--- config.mk ---
export PLATFORM = ihp-sg13g2
export DESIGN_NAME = pipe_bus_arbiter
export DESIGN_NICKNAME = d
export VERILOG_FILES = /design/src/rtl/pipe_bus_arbiter.sv
export SDC_FILE = /design/constraint.sdc
export NUM_CORES = 1
export LEC_CHECK = 0
export ABC_AREA = 1
export BUFFER_PORTS_ARGS = -buffer_cell sg13g2_buf_2
export CORE_AREA = 20 20 83 86
export CTS_CLUSTER_DIAMETER = 50
export DETAILED_ROUTE_END_ITERATION = 10
export DIE_AREA = 0 0 103 106
export PLACE_DENSITY_LB_ADDON = 0.2
export RECOVER_POWER = 50
export SETUP_SLACK_MARGIN = 0.3
export SLEW_MARGIN = 20
export SYNTH_ARGS = -nofsm -noshare
export SYNTH_HDL_FRONTEND = slang
export SYNTH_SLANG_ARGS = --single-unit
--- constraint.sdc ---
create_clock -name clk -period 0.8 [get_ports clk]
set_input_delay 0.12 -clock clk [delete_from_list [all_inputs] [get_ports clk]]
set_output_delay 0.12 -clock clk [all_outputs]
set_load 0.02 [all_outputs]
--- src/rtl/pipe_bus_arbiter.sv ---
// Shared memory bus arbiter ahead of pipeline stage 0: fetch by default, with cycles stolen for data and DMA.
// Optional stolen-cycle statistics counter built only when PIPE_ARB_STATS_EN is defined.
module pipe_bus_arbiter #(
   parameter int unsigned MAX_MEM_STREAK = 4,
   parameter int unsigned MAX_DMA_CYCLES = 64,
   parameter int unsigned CNT_W          = 16
) (
   input  logic             clk,
   input  logic             rst_n,
   input  logic             mem_req,
   output logic             mem_ack,
   input  logic             dma_req,
   output logic             dma_gnt,
   output logic             dma_timeout,
   output logic             BusRequest,
   output logic             FetchSuppress,
   output logic [2:0]       arb_state,
   output logic [CNT_W-1:0] stolen_cycles
);

   localparam int unsigned STREAK_W = $clog2(MAX_MEM_STREAK + 1);
   localparam int unsigned DMA_W    = $clog2(MAX_DMA_CYCLES + 1);

   localparam logic [STREAK_W-1:0] STREAK_MAX = STREAK_W'(MAX_MEM_STREAK);
   localparam logic [DMA_W-1:0]    DMA_LAST   = DMA_W'(MAX_DMA_CYCLES - 1);

   typedef enum logic [2:0] {
      FETCH      = 3'd0,
      MEM        = 3'd1,
      DMA_GRANT  = 3'd2,
      DMA_ACTIVE = 3'd3,
      RESUME     = 3'd4
   } arbState_t;

   arbState_t            state;
   arbState_t            nextState;
   logic [STREAK_W-1:0]  memStreak;
   logic [STREAK_W-1:0]  memStreakNext;
   logic [DMA_W-1:0]     dmaCnt;
   logic [DMA_W-1:0]     dmaCntNext;
   logic                 timeoutFlag;
   logic                 timeoutFlagNext;
   logic                 memAckNext;
   logic                 dmaGntNext;
   logic                 dmaTimeoutNext;
   logic                 busRequestNext;
   logic                 fetchSuppressNext;

   // State register, bookkeeping counters and output flops.
   always_ff @(posedge clk) begin
      if (!rst_n) begin
         state         <= FETCH;
         memStreak     <= '0;
         dmaCnt        <= '0;
         timeoutFlag   <= 1'b0;
         mem_ack       <= 1'b0;
         dma_gnt       <= 1'b0;
         dma_timeout   <= 1'b0;
         BusRequest    <= 1'b0;
         FetchSuppress <= 1'b0;
      end else begin
         state         <= nextState;
         memStreak     <= memStreakNext;
         dmaCnt        <= dmaCntNext;
         timeoutFlag   <= timeoutFlagNext;
         mem_ack       <= memAckNext;
         dma_gnt       <= dmaGntNext;
         dma_timeout   <= dmaTimeoutNext;
         BusRequest    <= busRequestNext;
         FetchSuppress <= fetchSuppressNext;
      end
   end

   assign arb_state = state;

   // Next-state logic; outputs are decoded from the next state so the flops line up with the state register.
   always_comb begin
      nextState       = state;
      memStreakNext   = memStreak;
      dmaCntNext      = dmaCnt;
      timeoutFlagNext = timeoutFlag;

      unique case (state)
         FETCH: begin
            if (!dma_req) begin
               memStreakNext = '0;
            end
            if (dma_req && ((memStreak == STREAK_MAX) || !mem_req)) begin
               nextState     = DMA_GRANT;
               memStreakNext = '0;
            end else if (mem_req) begin
               nextState = MEM;
               if (dma_req && (memStreak != STREAK_MAX)) begin
                  memStreakNext = memStreak + STREAK_W'(1);
               end
            end
         end
         MEM: begin
            nextState = FETCH;
         end
         DMA_GRANT: begin
            nextState  = DMA_ACTIVE;
            dmaCntNext = '0;
         end
         DMA_ACTIVE: begin
            dmaCntNext = dmaCnt + DMA_W'(1);
            // A request dropping on the limit cycle is a normal release, so check it first.
            if (!dma_req) begin
               nextState = RESUME;
            end else if (dmaCnt == DMA_LAST) begin
               nextState       = RESUME;
               timeoutFlagNext = 1'b1;
            end
         end
         RESUME: begin
            nextState       = FETCH;
            timeoutFlagNext = 1'b0;
         end
         default: begin
            nextState       = FETCH;
            timeoutFlagNext = 1'b0;
         end
      endcase

      memAckNext        = (nextState == MEM);
      dmaGntNext        = (nextState == DMA_ACTIVE);
      busRequestNext    = (nextState == MEM) || (nextState == DMA_GRANT) || (nextState == DMA_ACTIVE);
      fetchSuppressNext = (nextState == RESUME);
      dmaTimeoutNext    = (nextState == RESUME) && timeoutFlagNext;
   end

`ifdef PIPE_ARB_STATS_EN
   // Saturating count of cycles in which the bus was not fetching.
   always_ff @(posedge clk) begin
      if (!rst_n) begin
         stolen_cycles <= '0;
      end else if ((state != FETCH) && (stolen_cycles != '1)) begin
         stolen_cycles <= stolen_cycles + CNT_W'(1);
      end
   end
`else
   assign stolen_cycles = '0;
`endif

endmodule
==> flow_summary_export.csv <==
group,metric,value,unit
pwr,leakage,99.2,nW
die,fp.dieH,106,um
sta,worstMarginPinSlew,0.144,ns
yosys,syn_area,0.00172,sq mm
flow_run,maxCapViolations,0,
pwr,switching_share,21.2,%
pwr,ir_drop,6780,uV
yosys,synth_top_area_share,51.3,%
pwr,p_int,1.61,mW
finish,fin_area,0.00242,sq mm
detailed_routing,drc,0,
yosys,synth_cell_types,27,
clock_tree,clk_pin_slew_worst_paths,0.06,ns
sta,drv_slew,0,
finish,fin_cells,186,
die,rows,16,
global_routing,grtUsageTotal,4.50,%
finish,antennaDiodeCount,0,
global_routing,grt_pass1_wl,5250,um
critical_path,cp_cell_sequence,"nand2_2, nor3_2, nand4_1, buf_2, o21ai_1, nor2b_1",
yosys,syn_avg_cell_area,14.3,sq um
sta,finalSetupTns,-1.15,ns
finish,final_layout_size_suffix_gt1_share,26.3,%
clock_tree,cts_root_buf,"buf_2",
pwr,power.density,843,mW/mm^2
critical_path,path_max_fanout,3,
worst_hold_path,hp-class,"in -> reg",
global_routing,antenna_found_initial,0,
yosys,synthTopCellsByArea,"dfrbpq_1, buf_1, nand2_1",
global_routing,grt_start_max_net_pins,9,
die,die-area,0.0109,sq mm
clock_tree,cts_buffer_depth,2,
sta,fin_ws,-0.114,ns
clock_tree,numCtsBuffers,5,
status,violations,"negative setup slack",
sta,rsz0062_at_grt,"yes",
sta,post-route-period-util,114,%
detailed_routing,viasPerCell,4.62,
clock_tree,cts_max_level,2,
clock_tree,insertion_delay,0.19,ns
clock_tree,postCtsHoldBufs,0,
finish,fin_util,64.2,%
critical_path,max_stage_delay,0.20,ns
sta,fanout_violations,0,
sta,setup_viol,18,
die,die_w,103,um
critical_path,worstSetupEndpointType,"flip-flop",
sta,hold_violations,0,
yosys,ys_ff_latch,18,
finish,fin_nets,189,
critical_path,crit_type,"reg -> reg",
detailed_routing,drt.antenna.violating_nets,0,
status,outcome,"complete, but fails checks",
placement,port-buffer-count,11,
yosys,yosysWarnings,1,
detailed_routing,drt_iter0_drc,19,
clock_tree,cts_tree,"built",
yosys,syn-instance-count,120,
pwr,pwr-share-clk,17.3,%
detailed_routing,first_pass_iters,4,
critical_path,cp.arrival,0.98,ns
detailed_routing,routedWlPerCell,17.5,um
pwr,power_frac_comb,19.0,%
pwr,seqPwrFrac,63.7,%
critical_path,critical-path-slowest-cell,"dfrbpq_2",
placement,dp_hpwl,2500,um
placement,dp.cells,167,
die,start_util,45.5,%
sta,fin_crit,0.914,ns
placement,gp_congestion,0.500,
die,core_region_area,0.00377,sq mm
clock_tree,cts.sinks,18,
critical_path,critPathLaunchType,"flip-flop",
sta,slew_headroom,94.2,%
global_routing,overflow,0,
placement,placedInstanceArea,0.00209,sq mm
global_routing,grt_pass1_vias,844,
sta,max_freq,1.09,GHz
detailed_routing,num_vias,860,
sta,skew,0.00738,ns
finish,syn_to_final_growth,41.0,%
detailed_routing,drt_wl_total,3260,um
yosys,ys_seq_area_share,51.3,%
yosys,yosysTopAreaCell,"dfrbpq_1",
critical_path,critPathRequiredTime,0.86,ns
pwr,p_sw,0.433,mW
die,nWellTaps,0,
die,ioPinCount,28,
[critical path: cells and delay by family, from the launching register on]
family | cells | cell delay, ns
and+or+nand+nor | 4 | 0.38
DFF | 1 | 0.20
AOI/OAI and AO/OA | 1 | 0.11
buffers and inverters | 1 | 0.11
[power groups by stage]
stage                     sequential [mW]  combinational [mW]  clock, mW
after global routing                 1.30               0.427      0.401
final                                1.30               0.388      0.353
after global placement               1.31               0.272          0
after CTS                            1.30               0.363      0.371
after floorplan                      1.33               0.156          0
after detailed placement             1.31               0.278          0
[cells in the final DEF (no fill, tap or decap), drive strengths merged]
cell     n
a21o     1
a21oi    9
a221oi   1
a22oi    2
and2     1
and3     1
buf     50
dfrbpq  18
inv     20
nand2   19
nand2b   3
nand3    6
nand4    1
nor2     8
nor2b    1
nor3     4
nor4     1
o21ai    5
tiehi   18
tielo   16
xor2     1
[Yosys cell counts]
cell type,number
a21o_1,1
a21oi_1,9
a221oi_1,1
a22oi_1,2
and2_1,1
and3_1,1
buf_1,17
buf_2,1
dfrbpq_1,18
inv_1,15
inv_2,2
inv_4,1
nand2_1,16
nand2_2,3
nand2b_1,3
nand3_1,6
nand4_1,1
nor2_1,6
nor2_2,2
nor2b_1,1
nor3_1,3
nor3_2,1
nor4_1,1
o21ai_1,5
tiehi,1
tielo,1
xor2_1,1
[sequential cells by signal (all words and copies together), names as in the netlist]
| register | cells |
|---|---|
| timeoutFlag | 1 |
| dmaCnt | 7 |
| dma_timeout | 1 |
| dma_gnt | 1 |
| arb_state | 2 |
| memStreak | 3 |
| BusRequest | 1 |
| mem_ack | 1 |
| FetchSuppress | 1 |
[timing repair]
action	CTS	global route
setup buffers	6	5
gates resized for setup	16	11
endpoints found under the setup margin	26	26
pin swaps	9	5
[cells by family (layout without fill, tap and decap cells)]
group | Yosys count | after routing | share of synthesized area [%]
other cells | 2 | 34 | 0.845
simple gates | 45 | 45 | 22.8
buf+inv | 36 | 70 | 13.9
compound gates | 18 | 18 | 10.2
xor+xnor | 1 | 1 | 0.845
flops | 18 | 18 | 51.3
[per-stage QoR]
step | hold slack [ns] | worst slack (ns) | total power, mW
6_report | 0.150 | -0.114 | 2.04
5_1_grt | 0.145 | -0.177 | 2.13
4_1_cts | 0.146 | -0.101 | 2.03
3_5_place_dp | 0.314 | -0.106 | 1.59
3_3_place_gp | 0.299 | -0.0797 | 1.58
2_1_floorplan | 0.282 | -0.0994 | 1.49
[worst paths after layout]
path / slack, ns / depth (start not counted) / start / to
max reg2reg: -0.11 / 6 / dmaCnt[1]$_SDFFE_PN0P_ / dma_timeout$_SDFF_PN0_
max: -0.11 / 6 / dmaCnt[1]$_SDFFE_PN0P_ / dma_timeout$_SDFF_PN0_
min: 0.15 / 2 / rst_n / timeoutFlag$_SDFF_PN0_
min reg2reg: 0.33 / 2 / memStreak[1]$_SDFFE_PN0P_ / memStreak[1]$_SDFFE_PN0P_
[area by class of cell]
| type | count | area (sq um) |
|---|---|---|
| multi-input combinational | 64 | 611 |
| tie | 34 | 247 |
| fill | 199 | 1350 |
| sequential | 18 | 898 |
| timing repair buffer | 44 | 490 |
| clock inverter | 2 | 10.9 |
| clock buffer | 6 | 52.6 |
| inverter | 18 | 112 |
[per-layer routing]
| layer | track usage, % | vias up | wire [um] | share of wire (%) |
|---|---|---|---|---|
| Metal1 | - | 476 | - | - |
| Metal2 | 12.4 | 371 | 1880 | 57 |
| Metal3 | 6.52 | 13 | 1320 | 41 |
| Metal4 | 0 | 0 | 62 | 1.9 |
| Metal5 | 0 | - | 0 | 0 |
Note: power is estimated with default switching activity, not from simulation.
